### config.mk
export PLATFORM = asap7
export DESIGN_NAME = pe_array_issue_ctrl
export DESIGN_NICKNAME = d
export VERILOG_FILES = /design/src/rtl/pe_array_issue_ctrl.sv
export SDC_FILE = /design/constraint.sdc
export NUM_CORES = 1
export LEC_CHECK = 0
export BUFFER_PORTS_ARGS = -buffer_cell BUFx2_ASAP7_75t_R
export CORE_ASPECT_RATIO = 1.75
export CORE_MARGIN = 0.75
export CORE_UTILIZATION = 42
export CORNER = TC
export DETAILED_ROUTE_END_ITERATION = 8
export HOLD_SLACK_MARGIN = 10.0
export PLACE_DENSITY = 0.59
export SLEW_MARGIN = 0
export SYNTH_ARGS = -nofsm -noshare
export SYNTH_HDL_FRONTEND = slang
export SYNTH_SLANG_ARGS = --single-unit
### constraint.sdc
# times in ps, capacitances in fF
create_clock -name iClk -period 970 [get_ports iClk]
set_clock_uncertainty 20 [all_clocks]
set_input_delay 194 -clock iClk [delete_from_list [all_inputs] [get_ports iClk]]
set_output_delay 194 -clock iClk [all_outputs]
set_load 2 [all_outputs]
### src/rtl/pe_array_issue_ctrl.sv
// Issue controller for the PE array IF stage. Buffers CP instructions in a small FIFO.
// Each cycle it presents the FIFO head, or a NOP; a per-entry repeat count re-issues the head.
module pe_array_issue_ctrl #(
  parameter int INS_WIDTH = 24,
  parameter int DEPTH = 4,
  parameter int REP_WIDTH = 4,
  parameter logic [INS_WIDTH-1:0] NOP_INS = '0
) (
  input  logic                         iClk,
  input  logic                         iReset,
  input  logic                         iCP_Valid,
  output logic                         oCP_Ready,
  input  logic [INS_WIDTH-1:0]         iCP_Instruction,
  input  logic [1:0]                   iCP_Data_Selection,
  input  logic [1:0]                   iCP_Predication,
  input  logic [REP_WIDTH-1:0]         iCP_Repeat,
  input  logic                         iStall,
  input  logic                         iFlush,
  output logic [INS_WIDTH-1:0]         oIMEM_IF_Instruction,
  output logic [1:0]                   oData_Selection,
  output logic [1:0]                   oPredication,
  output logic                         oIssue_Valid,
  output logic [$clog2(DEPTH):0]       oOccupancy,
  output logic                         oEmpty
);

  localparam int PtrWidth = $clog2(DEPTH);
  localparam int CntWidth = PtrWidth + 1;

  logic [INS_WIDTH-1:0] insMem  [DEPTH];
  logic [1:0]           dselMem [DEPTH];
  logic [1:0]           predMem [DEPTH];
  logic [REP_WIDTH-1:0] repMem  [DEPTH];

  logic [PtrWidth-1:0]  rdPtr;
  logic [PtrWidth-1:0]  wrPtr;
  logic [CntWidth-1:0]  count;
  logic [REP_WIDTH-1:0] rRep;

  logic push;
  logic issue;
  logic pop;

  // Ready looks only at the registered count, so a same-cycle pop never opens a full FIFO.
  assign oCP_Ready  = (count < CntWidth'(DEPTH));
  assign oEmpty     = (count == '0);
  assign oOccupancy = count;

  assign push  = iCP_Valid && oCP_Ready && !iFlush;
  assign issue = !oEmpty && !iStall && !iFlush;
  assign pop   = issue && (rRep == repMem[rdPtr]);

  always_ff @(posedge iClk) begin
    if (push) begin
      insMem[wrPtr]  <= iCP_Instruction;
      dselMem[wrPtr] <= iCP_Data_Selection;
      predMem[wrPtr] <= iCP_Predication;
      repMem[wrPtr]  <= iCP_Repeat;
    end
  end

  // Flush wins over push, pop and stall; rRep counts issues already made of the head.
  always_ff @(posedge iClk or posedge iReset) begin
    if (iReset) begin
      rdPtr <= '0;
      wrPtr <= '0;
      count <= '0;
      rRep  <= '0;
    end else if (iFlush) begin
      rdPtr <= '0;
      wrPtr <= '0;
      count <= '0;
      rRep  <= '0;
    end else begin
      if (push) wrPtr <= wrPtr + 1'b1;
      if (pop)  rdPtr <= rdPtr + 1'b1;
      if (issue) rRep <= pop ? '0 : rRep + 1'b1;
      case ({push, pop})
        2'b10:   count <= count + 1'b1;
        2'b01:   count <= count - 1'b1;
        default: count <= count;
      endcase
    end
  end

  always_comb begin
    oIMEM_IF_Instruction = NOP_INS;
    oData_Selection      = 2'b00;
    oPredication         = 2'b00;
    oIssue_Valid         = 1'b0;
    if (issue) begin
      oIMEM_IF_Instruction = insMem[rdPtr];
      oData_Selection      = dselMem[rdPtr];
      oPredication         = predMem[rdPtr];
      oIssue_Valid         = 1'b1;
    end
  end

endmodule

==> results.json, run 1 <==
{
  "status": "finished clean",
  "rr_startpoint": "rdPtr[1]",
  "crit_slowest_cell": "NOR2x1",
  "cpLargestDelayFamily": "simple AND/OR/NAND/NOR gates",
  "synth.area.top_cells": "DFFHQNx1 39%, NOR2x1 13%, AO21x1 12%, OA211x2 7.3%, NAND2x1 5.9%",
  "drc": 0,
  "synth.most_common_cell": "NOR2x1",
  "path_common_cell": "BUFx2",
  "synthDistinctLibCells": 34,
  "vias": 6306,
  "drtPass1Iterations": 4,
  "worstSetupPathType": "primary input to primary output",
  "crit_path_start_kind": "primary input",
  "syn_inst": 756,
  "dominantRegCellSynth": "DFFHQNx1",
  "synth_area_um2": 95.8,
  "fin_crit_sh_pct": 65.6,
  "root_buffer": "BUFx4",
  "grt_overflow": 0,
  "rows": 73,
  "cts_tree": "built",
  "worstPathCellList": "BUFx2, OR2x2, NOR2x1, OA21x2, BUFx2",
  "regArea_um2": 41.5,
  "r2r_cells": 11,
  "ys_async_sr_fraction_pct": 7.91,
  "max_stage_delay_ps": 104,
  "min_to": "repMem[0][2]",
  "multi_input_area_um2": 46.5,
  "wl_per_cell_um": 1.85,
  "drv_cap": 0,
  "area_growth_pct": 13.5,
  "yosysTopAreaCell": "DFFHQNx1",
  "cts.sinks": 139,
  "fin_nets": 842,
  "io_pins": 71,
  "worstMarginPinSlew_ps": 229,
  "worstHoldStart": "repMem[0][2]",
  "grt_use_total_pct": 8.16,
  "setup_tns_ps": 0,
  "grt_first_pass_wirelength_um": 2880,
  "yosys_register_bits": 139,
  "fmax_mhz": 1570,
  "r2r-end": "oOccupancy[1]",
  "clk_latency_ps": 85,
  "die_height_um": 21.5,
  "yosysSeqAreaShare_pct": 43.3,
  "fp.coreArea_um2": 225,
  "hpwl_um": 1110,
  "start_util_pct": 42.7,
  "grt_max_degree": 127,
  "power.density_mw_per_mm2": 6250,
  "htree_num_levels": 4,
  "finalMaxSlewViolations": 0,
  "hold_violations": 0,
  "r2r_setup_slack_ps": 407,
  "ant_nets": 0,
  "place_congestion": 0.528,
  "cts.path.max_buffers": 2,
  "maxSlewHeadroom_pct": 28.4,
  "place_inst": 931,
  "rsz0062_at_grt": "false",
  "cts_resized": 0,
  "period_minus_slack_ps": 636,
  "avgSynthCellArea_um2": 0.127,
  "arrival_ps": 422,
  "port-buffer-count": 70,
  "grt_pass1_vias": 6220,
  "clk_pin_slew_ps": 16,
  "hold_class": "register to register",
  "viasPerCell": 6.55,
  "power.total_uw": 680,
  "n_antenna_cell": 0,
  "crit_buf_inv": 2,
  "wirelength_um": 1790,
  "cp.required_ps": 756,
  "final_layout_size_suffix_gt1_share_pct": 27.2,
  "ys_warn_count": 1,
  "whs_ps": 51.3,
  "crit_path_end_kind": "primary output",
  "synth_common_cells": "139 x NOR2x1, 135 x AO21x1, 128 x DFFHQNx1",
  "cts_made_buffers": 17,
  "dieWidth_um": 12.9,
  "die-area_um2": 277,
  "hold-path-cell-count": 2,
  "peakVddDrop_v": 0.00145,
  "finalSetupViolations": 0,
  "p_leak_uw": 0.0897,
  "postCtsSetupRepairBufs": 0,
  "crit_path_max_fanout": 29,
  "synth_top_area_share_pct": 39.0,
  "fill_cells": 1176,
  "layout.cells.non_filler": 963,
  "cts_hold_buf": 0,
  "drt_iter0_drc": 92
}
[layout make-up]
class / instances / share of cell area, %
tie: 11 / 0.442
multi-input combinational: 487 / 42.8
inverter: 72 / 2.94
clock buffer: 30 / 6.38
sequential: 139 / 38.1
timing repair buffer: 76 / 5.28
tap: 146 / 3.91
clock inverter: 2 / 0.134
[layer usage]
layer,GRT usage [%],wire length [um],vias up
M7,0,0,-
M6,0,0,0
M5,2.94,66,0
M4,2.64,129,47
M3,17.6,922,258
M2,16.5,667,3433
M1,-,-,2568
[layout by cell type (no fill, tap or decap)]
master and instances:
AOI211x1 3, AND4x1 5, INVx1 71, XOR2x2 1
NAND3x1 2, BUFx4f 4, BUFx10 19, BUFx2 71
NOR3x2 1, AND3x1 7, NOR2x1 139, OR2x2 5
BUFx24 6, OA211x2 60, FAx1 1, AO31x2 1
TIEHIx1 11, OA31x2 1, OR3x1 6, OR5x1 1
INVx4 1, OAI21x1 1, XNOR2x2 2, NOR3x1 3
AOI21x1 4, AND2x2 11, DFFHQNx1 128, AND3x2 1
DFFASRHQNx1 11, NAND2x1 65, INVx3 2, AO21x1 135
BUFx3 5, OA21x2 30, OR4x1 2, BUFx4 1
[through the flow]
step | instance area [um2] | worst slack [ps] | utilization [%]
after floorplan | 96.3 | 409 | -
after global placement | 102 | 334 | 45.3
after detailed placement | 102 | 330 | 45.3
after CTS | 109 | 329 | 48.4
after global routing | 109 | 316 | 48.4
final | 109 | 334 | 48.4
[worst register-to-register path, stage by stage (launching register included)]
cell and delay (ps):
DFFASRHQNx1 54, BUFx3 54, INVx4 59, OA211x2 64, OA21x2 26, OR5x1 57
NOR3x2 45, AND2x2 37, FAx1 64, OR3x1 27, NOR2x1 10, OR4x1 40
[worst max-delay path by stage]
stage,from,end,slack (ps),cells past startpoint
after global routing,oOccupancy[2],oIMEM_IF_Instruction[12],316,5
after global placement,iStall,oIMEM_IF_Instruction[10],334,5
final,iStall,oIMEM_IF_Instruction[14],334,5
after floorplan,iStall,oIMEM_IF_Instruction[14],409,6
after detailed placement,iStall,oIMEM_IF_Instruction[14],330,5
after CTS,iStall,oIMEM_IF_Instruction[14],329,5
[power by group]
group	leakage (uW)	switching [uW]	internal, uW
Combinational	0.0481	64.6	91.7
Clock	0.0107	68.5	151
Sequential	0.0309	43.0	260
Total	0.0897	176	503
[flip-flops by register name, indices dropped and copies added (netlist names)]
register and cells:
dselMem 8, insMem 96, oOccupancy 3, predMem 8, rRep 4, rdPtr 2
repMem 16, wrPtr 2
[kinds of logic (layout without fill, tap and decap cells)]
family                     Yosys count  in the layout  share of synthesized area (%)
AOI/OAI and AO/OA                  235            235                           24.5
buffers and inverters              129            180                           8.09
xor gates and xnor gates             3              3                          0.502
and+or+nand+nor                    248            248                           23.4
adders and majority gates            1              1                          0.213
DFF                                139            139                           43.3
other                                1             11                         0.0456
(Power assumes the default switching activity.)
==> run 2: changes to the inputs <==
--- a/config.mk
+++ b/config.mk
@@ -12,7 +12,7 @@
 export CORNER = TC
 export DETAILED_ROUTE_END_ITERATION = 8
 export HOLD_SLACK_MARGIN = 10.0
-export PLACE_DENSITY = 0.59
+export PLACE_DENSITY = 0.61
 export SLEW_MARGIN = 0
 export SYNTH_ARGS = -nofsm -noshare
 export SYNTH_HDL_FRONTEND = slang
==> constraint.sdc (replaced) <==
# times in ps, capacitances in fF
create_clock -name iClk -period 570 [get_ports iClk]
set_clock_uncertainty 20 [all_clocks]
set_input_delay 114 -clock iClk [delete_from_list [all_inputs] [get_ports iClk]]
set_output_delay 114 -clock iClk [all_outputs]
set_load 2 [all_outputs]
==> run 2 against run 1 <==
Global-route usage hardly changed; total power is 62% higher; register-to-register slack worse by 320 ps; sequential power is 70% higher; critical endpoint is now oPredication[0]; largest power group unchanged.
==> results.json, run 2 (synthesis results as in run 1) <==
{
  "cts_made_buffers": 17,
  "post-route-util_pct": 48.2,
  "cp-startpoint": "oOccupancy[2]",
  "status": "finished clean",
  "drv_cap": 0,
  "area_growth_pct": 13.0,
  "cts_hold_buf": 0,
  "cts.sinks": 139,
  "largest_reg_flops": 96,
  "crit_path_start_kind": "register",
  "peakVddDrop_v": 0.00230,
  "crit_slowest_cell": "DFFASRHQNx1",
  "hpwl_um": 1150,
  "p_leak_uw": 0.0891,
  "clk_latency_ps": 84,
  "wirelength_um": 1770,
  "fill_cells": 1162,
  "period_minus_slack_ps": 533,
  "grt_overflow": 0,
  "placed_area_um2": 102,
  "cp.required_ps": 436,
  "drc": 0,
  "reg.largest.list": "insMem (96), repMem (16)",
  "cts_resized": 0,
  "viasPerCell": 6.40,
  "drt_iter0_drc": 134,
  "arrival_ps": 399,
  "crit_path_end_kind": "primary output",
  "vias": 6197,
  "final_layout_size_suffix_gt1_share_pct": 27.6,
  "wl_per_cell_um": 1.83,
  "hold_class": "primary input to asynchronous set/reset pin",
  "maxSlewHeadroom_pct": 35.3,
  "max_flop_register": "insMem",
  "worstPathCellList": "AND3x2, OR2x2, NOR2x1, BUFx6f, OA21x2, BUFx2",
  "design_area_um2": 108,
  "grt_pass1_vias": 6124,
  "setup_tns_ps": 0,
  "final_common_cell": "NOR2x1",
  "dieWidth_um": 12.9,
  "rsz0062_at_grt": "false",
  "root_buffer": "BUFx4",
  "rows": 73,
  "postCtsSetupRepairBufs": 0,
  "cts.path.max_buffers": 2,
  "grt_max_degree": 66,
  "clk_pin_slew_ps": 16,
  "fp.coreArea_um2": 225,
  "die_height_um": 21.5,
  "hold_violations": 0,
  "port-buffer-count": 70,
  "worstMarginPinSlew_ps": 207,
  "fin_crit_sh_pct": 93.5,
  "n_antenna_cell": 0,
  "grt_first_pass_wirelength_um": 2890,
  "ant_nets": 0,
  "io_pins": 71,
  "drtPass1Iterations": 4,
  "cpLargestDelayFamily": "simple AND/OR/NAND/NOR gates",
  "fin_nets": 848,
  "die-area_um2": 277,
  "cts_tree": "built",
  "start_util_pct": 42.7,
  "mostFrequentLayoutCells": "139 x NOR2x1, 135 x AO21x1, 128 x DFFHQNx1",
  "worstSetupPathType": "register to primary output",
  "fmax_mhz": 1880,
  "grt_use_total_pct": 8.18,
  "rr_startpoint": "rdPtr[1]",
  "finalMaxSlewViolations": 0,
  "place_congestion": 0.524,
  "crit_path_max_fanout": 17,
  "max_stage_delay_ps": 88,
  "finalSetupViolations": 0,
  "whs_ps": 32.1,
  "htree_num_levels": 4,
  "crit_buf_inv": 2,
  "power.density_mw_per_mm2": 10200
}
run 2: cell types whose count changed in the layout (fill, tap and decap cells not counted), sizes merged:
cell  before  now
INV       74   73
BUF      106  112
run 2: worst register-to-register path, stage delays in order, from the launching register on:
cell and delay (ps):
DFFASRHQNx1 91, INVx4 46, OA211x2 62, OA21x2 25
OR5x1 55, NOR3x2 17, AND2x2 23, FAx1 60
OR3x1 26, NOR2x1 10, OR4x1 38
run 2: final cells by class:
cell class,instances,area [um2],area share [%]
Clock buffer,30,5.83,5.39
Timing Repair Buffer,82,6.39,5.90
Clock inverter,1,0.0729,0.0673
Tie cell,11,0.481,0.445
Inverter,72,3.19,2.95
Tap cell,146,4.26,3.93
Sequential cell,139,41.5,38.3
Multi-Input combinational cell,487,46.5,43.0
run 2: layer usage:
metal | GRT usage, % | vias up | routed length, um
M7 | 0 | - | 0
M6 | 0 | 0 | 0
M5 | 2.92 | 0 | 61
M4 | 2.37 | 64 | 107
M3 | 17.8 | 216 | 922
M2 | 16.7 | 3338 | 675
M1 | - | 2579 | -
run 2: worst paths after layout:
path                              endpoint  slack (ps)  depth (start not counted)
max                        oPredication[0]          37                          6
min                          oOccupancy[2]          32                          2
max reg2reg                  oOccupancy[1]          88                         10
min reg2reg                   insMem[1][4]          52                          2
max in group asynchronous    oOccupancy[1]         470                          2
min in group iClk            predMem[2][1]          36                          2
run 2: per-stage QoR:
stage          setup slack [ps]  total power, uW  instances
3_5_place_dp               91.6              790        937
5_1_grt                    18.7             1140        968
6_report                   36.8             1100        968
2_1_floorplan               121              759        766
4_1_cts                    32.1             1110        968
3_3_place_gp               95.5              785        937
run 2: where the power goes:
| group | internal, uW | switching [uW] |
|---|---|---|
| logic | 156 | 109 |
| registers | 443 | 73.0 |
| clock network | 209 | 109 |
| total | 809 | 291 |
==> run 3: changes to the inputs <==
--- a/config.mk
+++ b/config.mk
@@ -6,7 +6,6 @@
 export NUM_CORES = 1
 export LEC_CHECK = 0
 export BUFFER_PORTS_ARGS = -buffer_cell BUFx2_ASAP7_75t_R
-export CORE_ASPECT_RATIO = 1.75
 export CORE_MARGIN = 0.75
 export CORE_UTILIZATION = 42
 export CORNER = TC
==> run 3 against run 2 <==
Cell area shrank 0.12%; hold slack got worse by 1.3 ps; routed wire length is 0.79% higher; fmax shrank 3.6%; cell count is 3.6% lower; core utilization grew 0.12 points; critical path type unchanged; critical endpoint is now oIMEM_IF_Instruction[6]; highest routed layer unchanged.
==> results.json, run 3 (synthesis results as in run 1) <==
{
  "grt_use_total_pct": 8.03,
  "rsz0062_at_grt": "false",
  "worstSetupPathType": "register to primary output",
  "crit_path_max_fanout": 80,
  "worstMarginPinSlew_ps": 200,
  "finalMaxSlewViolations": 0,
  "reg.largest.list": "insMem (96), repMem (16)",
  "hold_class": "primary input to asynchronous set/reset pin",
  "ant_nets": 0,
  "die-area_um2": 276,
  "cp-startpoint": "rdPtr[0]",
  "clk_latency_ps": 86,
  "cts_tree": "built",
  "grt_first_pass_wirelength_um": 2870,
  "fmax_mhz": 1810,
  "endpoint": "oIMEM_IF_Instruction[6]",
  "postCtsSetupRepairBufs": 0,
  "arrival_ps": 419,
  "hold_violations": 0,
  "cts.path.max_buffers": 2,
  "htree_num_levels": 4,
  "fin_nets": 848,
  "peakVddDrop_v": 0.00245,
  "area_growth_pct": 12.8,
  "status": "finished clean",
  "io_pins": 71,
  "hpwl_um": 1110,
  "setup_tns_ps": 0,
  "start_util_pct": 42.8,
  "wl_per_cell_um": 1.91,
  "port-buffer-count": 70,
  "maxSlewHeadroom_pct": 37.4,
  "crit_path_end_kind": "primary output",
  "drv_cap": 0,
  "root_buffer": "BUFx4",
  "period_minus_slack_ps": 553,
  "drt_iter0_drc": 119,
  "power.density_mw_per_mm2": 10100,
  "wirelength_um": 1780,
  "viasPerCell": 6.74,
  "dieWidth_um": 16.6,
  "drc": 0,
  "mostFrequentLayoutCells": "139 x NOR2x1, 135 x AO21x1, 128 x DFFHQNx1",
  "placed_area_um2": 101,
  "largest_reg_flops": 96,
  "r2r_setup_slack_ps": 49,
  "grt_pass1_vias": 6063,
  "final_common_cell": "NOR2x1",
  "design_area_um2": 108,
  "rr_startpoint": "rdPtr[0]",
  "max_flop_register": "insMem",
  "r2r-end": "oOccupancy[1]",
  "vias": 6288,
  "rows": 55,
  "grt_max_degree": 81,
  "place_congestion": 0.520,
  "grt_overflow": 0,
  "cts_made_buffers": 17,
  "crit_path_start_kind": "register",
  "die_height_um": 16.6,
  "fp.coreArea_um2": 224,
  "finalSetupViolations": 0,
  "drtPass1Iterations": 4,
  "r2r_cells": 11,
  "final_layout_size_suffix_gt1_share_pct": 27.7,
  "n_antenna_cell": 0,
  "cp.required_ps": 436,
  "cts.sinks": 139,
  "p_leak_uw": 0.0889,
  "fin_crit_sh_pct": 97.0,
  "clk_pin_slew_ps": 16
}
run 3: changes by cell type in the layout (fill, tap and decap cells not counted), moves of 2 or more:
cell          before  now
INVx6              0    3
BUFx2             73   70
BUFx10            21   16
BUFx3              8    6
CKINVDCx5p33       0    3
run 3: through the flow:
stage	total power (uW)	instances	setup WS (ps)	util, %	hold WS, ps
detailed placement	790	901	71.6	45.3	51.6
CTS	1100	933	4.35	48.3	31.1
global route	1130	933	11.2	48.3	28.0
floorplan	759	766	121	-	49.3
finish	1090	933	16.9	48.3	30.8
global placement	784	901	84.8	45.3	51.7
run 3: per-layer routing:
metal | up-vias | GRT usage, % | wire (um)
M5 | 0 | 2.33 | 49
M1 | 2580 | - | -
M7 | - | 0 | 0
M4 | 56 | 2.81 | 121
M2 | 3409 | 18.1 | 753
M6 | 0 | 0 | 0
M3 | 243 | 15.9 | 857
run 3: area by class of cell:
cell class	instances	area, um2
clock inverter	12	2.38
inverter	72	3.19
tap	110	3.21
multi-input combinational	487	46.5
fill	1101	116
clock buffer	20	4.36
tie	11	0.481
sequential	139	41.5
timing repair buffer	82	6.47
run 3: power by group:
part           internal, uW  switching (uW)
Clock                   175             137
Combinational           157             110
Sequential              442            72.1
Total                   774             319
run 3: worst min path at each step:
stage                             start            end  slack (ps)  cells after the start
floorplan                  repMem[2][1]   repMem[2][1]          49                      2
global placement           repMem[0][2]   repMem[0][2]          52                      2
detailed placement         insMem[1][2]   insMem[1][2]          52                      2
CTS                              iReset  oOccupancy[1]          31                      2
global route        iCP_Instruction[16]  insMem[1][16]          28                      2
finish                           iReset       wrPtr[1]          31                      2
run 3: worst max-delay path, cell delays in order, from the launching register on:
cell and delay (ps):
DFFASRHQNx1 61, BUFx6f 33, BUFx4f 74, NAND2x1 40, OA211x2 33, OA21x2 23, BUFx2 21
run 3: timing repair:
item | in CTS | in global routing
gates resized for setup | 0 | 2
setup endpoints to repair | 0 | 20
hold buffers | 0 | 0
